==> config.mk <==
export PLATFORM = asap7
export DESIGN_NAME = uart_mirror_fifo
export DESIGN_NICKNAME = d
export VERILOG_FILES = /design/src/rtl/uart_mirror_fifo.sv
export SDC_FILE = /design/constraint.sdc
export NUM_CORES = 1
export LEC_CHECK = 0
export ABC_AREA = 1
export BUFFER_PORTS_ARGS = -buffer_cell BUFx4_ASAP7_75t_R
export CELL_PAD_IN_SITES_DETAIL_PLACEMENT = 1
export CELL_PAD_IN_SITES_GLOBAL_PLACEMENT = 2
export CORE_MARGIN = 2
export CORE_UTILIZATION = 35
export CORNER = TC
export CTS_CLUSTER_SIZE = 16
export DETAILED_ROUTE_END_ITERATION = 8
export PLACE_DENSITY_LB_ADDON = 0.25
export REMOVE_ABC_BUFFERS = 1
export SETUP_SLACK_MARGIN = 10.0
export SLEW_MARGIN = 20
export SYNTH_ARGS = -nofsm -noshare
export SYNTH_HDL_FRONTEND = slang
export SYNTH_SLANG_ARGS = --single-unit
==> constraint.sdc <==
# times in ps, capacitances in fF
create_clock -name clk -period 750 [get_ports clk]
set_input_delay 112.5 -clock clk [delete_from_list [all_inputs] [get_ports clk]]
set_output_delay 112.5 -clock clk [all_outputs]
set_load 2 [all_outputs]
==> src/rtl/uart_mirror_fifo.sv <==
`default_nettype none
// ============================================================================
// Module      : uart_mirror_fifo
// Description : UART byte mirror with a receive FIFO and optional upper-casing
// Revision    : 1.0 - initial release
// ============================================================================
module uart_mirror_fifo #(
    parameter int DEPTH = 16,
    parameter int WIDTH = 8
) (
    input  logic                     clk,
    input  logic                     rst,
    input  logic                     rx_ready,
    input  logic [WIDTH-1:0]         rx_data,
    input  logic                     tx_busy,
    input  logic                     upcase,
    input  logic                     clr_overflow,
    output logic                     tx_start,
    output logic [WIDTH-1:0]         tx_data,
    output logic [$clog2(DEPTH):0]   count,
    output logic                     overflow,
    output logic [WIDTH-1:0]         last_byte
);
    localparam int AW = $clog2(DEPTH);
    localparam int CW = AW + 1;
    localparam logic [CW-1:0] C_DEPTH = CW'(DEPTH);

    localparam logic [1:0] ST_IDLE  = 2'd0;
    localparam logic [1:0] ST_START = 2'd1;
    localparam logic [1:0] ST_GUARD = 2'd2;

    logic [WIDTH-1:0] mem_q [DEPTH];

    logic [1:0]       state_q, state_d;
    logic [AW-1:0]    wp_q, wp_d, rp_q, rp_d;
    logic [CW-1:0]    count_q, count_d;
    logic             overflow_q, overflow_d;
    logic [WIDTH-1:0] last_byte_q, last_byte_d;
    logic             tx_start_q, tx_start_d;
    logic [WIDTH-1:0] tx_data_q, tx_data_d;

    logic             w_pop, w_push, w_drop;
    logic [WIDTH-1:0] w_rd_raw, w_rd_out;

    assign w_pop    = (state_q == ST_IDLE) && (count_q != '0) && !tx_busy;
    // A pop in the same cycle frees a slot, so a full FIFO can still accept.
    assign w_push   = rx_ready && ((count_q < C_DEPTH) || w_pop);
    assign w_drop   = rx_ready && !w_push;
    assign w_rd_raw = mem_q[rp_q];

    if (WIDTH == 8) begin : g_upcase
        always_comb begin
            w_rd_out = w_rd_raw;
            if (upcase && (w_rd_raw >= 8'h61) && (w_rd_raw <= 8'h7A)) begin
                w_rd_out = w_rd_raw - 8'h20;
            end
        end
    end else begin : g_no_upcase
        assign w_rd_out = w_rd_raw;
    end

    always_comb begin
        state_d     = state_q;
        wp_d        = wp_q;
        rp_d        = rp_q;
        count_d     = count_q;
        overflow_d  = overflow_q;
        last_byte_d = last_byte_q;
        tx_start_d  = w_pop;
        tx_data_d   = tx_data_q;

        case (state_q)
            ST_IDLE:  if (w_pop) state_d = ST_START;
            ST_START: state_d = ST_GUARD;
            ST_GUARD: state_d = ST_IDLE;
            default:  state_d = ST_IDLE;
        endcase

        if (w_pop) begin
            tx_data_d = w_rd_out;
            rp_d      = rp_q + AW'(1);
        end
        if (w_push) begin
            wp_d = wp_q + AW'(1);
        end

        case ({w_push, w_pop})
            2'b10:   count_d = count_q + CW'(1);
            2'b01:   count_d = count_q - CW'(1);
            default: count_d = count_q;
        endcase

        if (rx_ready) begin
            last_byte_d = rx_data;
        end

        if (w_drop) begin
            overflow_d = 1'b1;
        end else if (clr_overflow) begin
            overflow_d = 1'b0;
        end
    end

    always_ff @(posedge clk) begin
        if (w_push) begin
            mem_q[wp_q] <= rx_data;
        end
    end

    always_ff @(posedge clk or posedge rst) begin
        if (rst) begin
            state_q     <= ST_IDLE;
            wp_q        <= '0;
            rp_q        <= '0;
            count_q     <= '0;
            overflow_q  <= 1'b0;
            last_byte_q <= '0;
            tx_start_q  <= 1'b0;
            tx_data_q   <= '0;
        end else begin
            state_q     <= state_d;
            wp_q        <= wp_d;
            rp_q        <= rp_d;
            count_q     <= count_d;
            overflow_q  <= overflow_d;
            last_byte_q <= last_byte_d;
            tx_start_q  <= tx_start_d;
            tx_data_q   <= tx_data_d;
        end
    end

    assign tx_start  = tx_start_q;
    assign tx_data   = tx_data_q;
    assign count     = count_q;
    assign overflow  = overflow_q;
    assign last_byte = last_byte_q;

endmodule
`default_nettype wire

==> results of run 1 <==
## area by class of cell
cell class	count	area, um^2
fill	2015	211
multi-input combinational	586	57.8
sequential	161	49.8
clock buffer	28	5.60
inverter	120	5.39
timing repair buffer	40	4.08
tap	136	3.97
tie	33	1.44
clock inverter	4	0.321
## worst max path at each step
stage,from,end,slack [ps],cells after the start
floorplan,rp_q[0],tx_data[5],38,10
global placement,tx_busy,mem_q[3][6],312,9
detailed placement,tx_busy,mem_q[3][6],311,9
CTS,rp_q[0],tx_data[5],315,11
global route,rp_q[0],tx_data[5],295,11
finish,rp_q[0],tx_data[5],316,11
## power breakdown
part	internal (mW)	switching, mW
registers	0.467	0.0794
logic	0.298	0.394
clock network	0.156	0.101
## logic make-up (layout without fill, tap and decap cells)
family          Yosys count  in the layout  share of synthesized area
simple gates            292            292                      0.218
xor+xnor                 13             13                     0.0173
compound gates          280            280                      0.242
other cells               1             33                   0.000363
flops                   161            161                      0.413
fa+ha+maj                 1              1                    0.00169
buf+inv                 186            192                      0.108
## flip-flops by register name, summed over array words and instances, names as in the netlist
| signal | cells |
|---|---|
| mem_q | 128 |
| last_byte | 8 |
| tx_data | 8 |
| count | 5 |
| rp_q | 4 |
| wp_q | 4 |
| state_q | 2 |
| overflow | 1 |
| tx_start | 1 |
## cells in the mapped netlist (all sizes together)
| library cell | count |
|---|---|
| OA21 | 68 |
| NOR2 | 149 |
| OR5 | 1 |
| OAI21 | 56 |
| DFFASRHQN | 33 |
| BUF | 66 |
| AND2 | 9 |
| AO22 | 1 |
| AND3 | 3 |
| INV | 120 |
| NAND2 | 105 |
| OR4 | 4 |
| DFFHQN | 128 |
| NOR3 | 2 |
| AO32 | 1 |
| NAND3 | 1 |
| OAI22 | 5 |
| AO221 | 2 |
| AOI21 | 39 |
| OR3 | 17 |
| AOI221 | 2 |
| TIEHI | 1 |
| OR2 | 1 |
| FA | 1 |
| XOR2 | 13 |
| AOI22 | 2 |
| AO21 | 103 |
| AOI211 | 1 |
## through the flow
step	power (mW)	instance area (um^2)	hold WS, ps	cells	util
6_report	1.49	128	54.7	1108	0.379
5_1_grt	1.55	128	48.5	1108	0.379
4_1_cts	1.51	128	51.0	1108	0.379
3_5_place_dp	1.25	122	63.6	1076	0.361
3_3_place_gp	1.25	122	63.8	1076	0.361
2_1_floorplan	1.14	114	59.4	900	-
## metal layers
metal	vias up	routed length (um)	track usage
M1	2974	-	-
M2	4209	1210	0.150
M3	178	1230	0.123
M4	29	100	0.0168
M5	0	40	0.0127
M6	0	0	0
M7	-	0	0
## worst register-to-register path, stage by stage, from the launching register on
cell,delay [ps]
DFFASRHQNx1,78
INVx3,74
NOR2x1,100
NAND2x1,38
NAND2x1,15
OAI21x1,21
NOR2x1,18
NOR2x1,18
NAND3x1,13
OAI21x1,15
OAI21x1,12
NAND2x1,12
==> flow_metrics.env, run 1 <==
export IMPL_grt_overflow_total=0
export IMPL_drv_cap=0
export IMPL_grtUsageTotal=0.0624
export IMPL_syn_inst=934
export IMPL_r2r_setup_slack_ps=316
export IMPL_clkSlewWorstSetupHoldPaths_ps=18
export IMPL_cp_end_kind="flop"
export IMPL_tritoncts="done"
export IMPL_setup_slack_ps=316
export IMPL_cts_setup_buffers=0
export IMPL_place_congestion=0.538
export IMPL_grt_max_degree=66
export IMPL_synth_avg_cell_area_um2=0.129
export IMPL_peakVddDrop_uv=2980
export IMPL_final_cell_mix="NOR2x1 (146), DFFHQNx1 (128), INVx1 (111)"
export IMPL_path_delay_family="simple AND/OR/NAND/NOR gates"
export IMPL_max_freq_ghz=2.31
export IMPL_die_h_um=22.6
export IMPL_period_share=0.578
export IMPL_clock_latency_ps=89
export IMPL_nets=974
export IMPL_drtAntennaViolNets=0
export IMPL_crit_slowest_cell="NOR2x1"
export IMPL_p_per_area_nw_per_um2=11600
export IMPL_finalCriticalPeriod_ps=434
export IMPL_wire_per_inst_um=2.33
export IMPL_netlist_area_um2=121
export IMPL_antenna_cells=0
export IMPL_worstHoldStart="clr_overflow"
export IMPL_seq_area_frac_synth=0.413
export IMPL_grt_pass1_wl_um=3920
export IMPL_synthToLayoutAreaGrowth_pct=6.44
export IMPL_path_buf_inv=1
export IMPL_critPathRequiredTime_ps=816
export IMPL_rr_startpoint="rp_q[0]"
export IMPL_final_common_cell="NOR2x1"
export IMPL_clock_sinks=161
export IMPL_rows=68
export IMPL_viasPerCell=6.67
export IMPL_start_util=0.356
export IMPL_dr_pass1_iters=4
export IMPL_total_leakage_power_nw=95.8
export IMPL_drive_gt1_frac=0.185
export IMPL_synth_cell_types=37
export IMPL_cts_buffers=17
export IMPL_grt_pass1_vias=6853
export IMPL_slew_headroom=0.354
export IMPL_synth_seq_cells=161
export IMPL_synthTopCellsByArea="DFFHQNx1 (31%), NOR2x1 (11%), DFFASRHQNx1 (10%)"
export IMPL_dieArea_um2=509
export IMPL_whs_endpoint="overflow"
export IMPL_rsz0062_at_grt="no"
export IMPL_status="complete, no violations"
export IMPL_dieWidth_um=22.6
export IMPL_whs_path_depth=3
export IMPL_yosysWarnings=1
export IMPL_clock_skew_ps=7.02
export IMPL_dp_slack_ps=311
export IMPL_synth_top_area_frac=0.309
export IMPL_drc=0
export IMPL_drt_wl_total_um=2580
export IMPL_drtIter0Drc=131
export IMPL_drv_slew=0
export IMPL_setup_viol=0
export IMPL_cts_buffer_depth=2
export IMPL_yosys_area_top_type="DFFHQNx1"
export IMPL_cpPeakStageDelay_ps=94
export IMPL_h_tree_depth=4
export IMPL_worstPathCellList="INVx3 -> NOR2x1 -> NAND2x1 -> NAND2x1 -> OAI21x1 -> NOR2x1 -> NOR2x1 -> NAND3x1 -> OAI21x1 -> OAI21x1 -> NAND2x1"
export IMPL_criticalPathCategory="flop to flop"
export IMPL_io_buffers=36
export IMPL_num_io_pins=37
export IMPL_cp_arrival_ps=500
export IMPL_start_kind="flop"
export IMPL_critical_path_max_fanout=36
export IMPL_hold_viol_final=0
export IMPL_dr_total_vias=7390
export IMPL_root_buffer="BUFx4"
export IMPL_r2r_end="tx_data[5]"
export IMPL_ctsHoldBuffers=0
export IMPL_setup_tns_final_ps=0
export IMPL_core_area_um2=339
export IMPL_worstMarginPinSlew_ps=207
export IMPL_postCtsResizedCells=0
export IMPL_hold_path_class="input port to flop"
export IMPL_reg2reg_depth=11
export IMPL_dp_hpwl_um=1740
No activity file was read; power rests on OpenSTA's default activity.
==> run 2: changes to the inputs <==
--- a/config.mk
+++ b/config.mk
@@ -5,7 +5,7 @@
 export SDC_FILE = /design/constraint.sdc
 export NUM_CORES = 1
 export LEC_CHECK = 0
-export ABC_AREA = 1
+export ABC_AREA = 0
 export BUFFER_PORTS_ARGS = -buffer_cell BUFx4_ASAP7_75t_R
 export CELL_PAD_IN_SITES_DETAIL_PLACEMENT = 1
 export CELL_PAD_IN_SITES_GLOBAL_PLACEMENT = 2
==> constraint.sdc (replaced) <==
# times in ps, capacitances in fF
create_clock -name clk -period 360 [get_ports clk]
set_input_delay 54 -clock clk [delete_from_list [all_inputs] [get_ports clk]]
set_output_delay 54 -clock clk [all_outputs]
set_load 2 [all_outputs]
==> run 2 against run 1 <==
Non-clock buffer count increased by 50; sequential power is 110% higher; final area decreased by 0.82%; sequential share of layout area grew 0.32 points; utilization rose by 2.9 points; flip-flop and latch count is the same; setup slack worse by 300 ps; cell count down 2.7%; die area shrank 5.9%; synthesized cell count shrank 8.7%; critical endpoint unchanged.
==> flow_metrics.env, run 2 <==
export IMPL_io_buffers=36
export IMPL_clock_skew_ps=8.27
export IMPL_drive_gt1_frac=0.382
export IMPL_period_share=0.947
export IMPL_fill_cells=1883
export IMPL_rsz0062_at_grt="no"
export IMPL_highest_layer="M5"
export IMPL_criticalPathCategory="flop to flop"
export IMPL_drtAntennaViolNets=0
export IMPL_ys_async_sr_fraction=0.205
export IMPL_clock_sinks=161
export IMPL_place_congestion=0.559
export IMPL_synth_seq_cells=161
export IMPL_wl_m2_um=1290
export IMPL_rows=65
export IMPL_cp_arrival_ps=406
export IMPL_antenna_cells=0
export IMPL_dr_total_vias=7701
export IMPL_syn_inst=853
export IMPL_largest_reg_flops=128
export IMPL_drv_slew=0
export IMPL_total_leakage_power_nw=104
export IMPL_yosysWarnings=1
export IMPL_nets=950
export IMPL_dr_pass1_iters=4
export IMPL_clock_latency_ps=88
export IMPL_synth_avg_cell_area_um2=0.131
export IMPL_drtIter0Drc=129
export IMPL_wl_m3_um=1230
export IMPL_regMostFlops="mem_q"
export IMPL_yosysMostFrequentCell="NAND2x1"
export IMPL_synth_ff_type="DFFHQNx1"
export IMPL_design_area_um2=127
export IMPL_hold_worst_slack_ps=9.10
export IMPL_synthToLayoutAreaGrowth_pct=13.7
export IMPL_cts_buffer_depth=2
export IMPL_hold_path_class="input port to asynchronous set/reset pin"
export IMPL_h_tree_depth=4
export IMPL_root_buffer="BUFx4"
export IMPL_dp_slack_ps=5.57
export IMPL_seqCellArea_um2=49.8
export IMPL_netlist_area_um2=112
export IMPL_setup_tns_final_ps=0
export IMPL_r2r_setup_slack_ps=19
export IMPL_grt_overflow_total=0
export IMPL_cts_buffers=17
export IMPL_final_common_cell="NAND2x1"
export IMPL_num_io_pins=37
export IMPL_finalCriticalPeriod_ps=341
export IMPL_die_h_um=21.9
export IMPL_p_per_area_nw_per_um2=23800
export IMPL_setup_slack_ps=18.9
export IMPL_wire_per_inst_um=2.50
export IMPL_yosys_area_top_type="DFFHQNx1"
export IMPL_drv_cap=0
export IMPL_max_freq_ghz=2.93
export IMPL_wl_m4_um=140
export IMPL_netlist_top_cells_count="NAND2x1 (165), OA21x2 (150), DFFHQNx1 (128)"
export IMPL_status="complete, no violations"
export IMPL_hold_viol_final=0
export IMPL_final_cell_mix="NAND2x1 (165), OA21x2 (150), DFFHQNx1 (128)"
export IMPL_multi_input_area_um2=52.5
export IMPL_totalPowerFinal_mw=3.03
export IMPL_synthTopCellsByArea="DFFHQNx1 (33%), OA21x2 (14%), NAND2x1 (13%)"
export IMPL_dpl_cell_area_um2=120
export IMPL_setup_viol=0
export IMPL_grt_pass1_vias=6967
export IMPL_synth_top_area_frac=0.333
export IMPL_grt_max_degree=44
export IMPL_dieArea_um2=479
export IMPL_tritoncts="done"
export IMPL_final_instance_count_excl_fill=1078
export IMPL_grtUsageTotal=0.0676
export IMPL_post_route_util=0.407
export IMPL_worstMarginPinSlew_ps=161
export IMPL_synth_cell_types=31
export IMPL_clkSlewWorstSetupHoldPaths_ps=18
export IMPL_drt_wl_total_um=2690
export IMPL_dieWidth_um=21.9
export IMPL_peakVddDrop_uv=5330
export IMPL_critical_path_max_fanout=10
export IMPL_dp_hpwl_um=1830
export IMPL_viasPerCell=7.14
export IMPL_critPathRequiredTime_ps=425
export IMPL_start_kind="flop"
export IMPL_slew_headroom=0.496
export IMPL_dp_cells=1039
export IMPL_seq_area_frac_synth=0.445
export IMPL_core_area_um2=313
export IMPL_grt_pass1_wl_um=4030
export IMPL_drc=0
export IMPL_cp_end_kind="flop"
export IMPL_start_util=0.358
## run 2: final timing paths
check	start	to	depth (start not counted)
setup / recovery	rp_q[2]	tx_data[5]	7
hold / removal	rst	last_byte[4]	3
setup reg to reg	rp_q[2]	tx_data[5]	7
hold reg to reg	overflow	overflow	1
max in group asynchronous	rst	tx_data[2]	3
min in group clk	clr_overflow	overflow	4
## run 2: layout make-up
class                   count  share of cell area
inverters                  94              0.0327
clock buffers              19              0.0286
well taps                 130              0.0298
multi-input cells         538               0.413
clock inverters            13              0.0196
tie cells                  33              0.0113
repair buffers             90              0.0740
flip-flops and latches    161               0.391
## run 2: cell families after synthesis
group	synth area share
AOI/OAI and AO/OA	0.267
and+or+nand+nor	0.186
DFF	0.445
buffers and inverters	0.0852
xor gates and xnor gates	0.0143
adders and majority gates	0.00182
other	0.000391
## run 2: timing repair
item | CTS | global route
cloned | 1 | 0
setup buffers | 1 | 3
pin swaps | 1 | 0
hold buffers | 2 | 0
gates resized for setup | 0 | 1
setup endpoints to repair | 1 | 1
hold endpoints to repair | 1 | 0
## run 2: worst max-delay path: stages (launching register included)
cell         delay [ps]
DFFASRHQNx1          91
INVx1                57
AND2x2               40
AO21x1               25
OA31x2               28
OR3x1                34
NOR3x1               16
OA31x2               28
## run 2: layer usage
| layer | global-route usage | up-vias |
|---|---|---|
| M2 | 0.172 | 4451 |
| M3 | 0.129 | 261 |
| M5 | 0.0123 | 0 |
| M4 | 0.0154 | 36 |
| M1 | - | 2953 |
| M6 | 0 | 0 |
| M7 | 0 | - |
## run 2: report_power, final
group	switching [mW]	internal (mW)	total, mW
clock	0.240	0.233	0.473
sequential	0.166	0.954	1.12
combinational	0.638	0.796	1.43
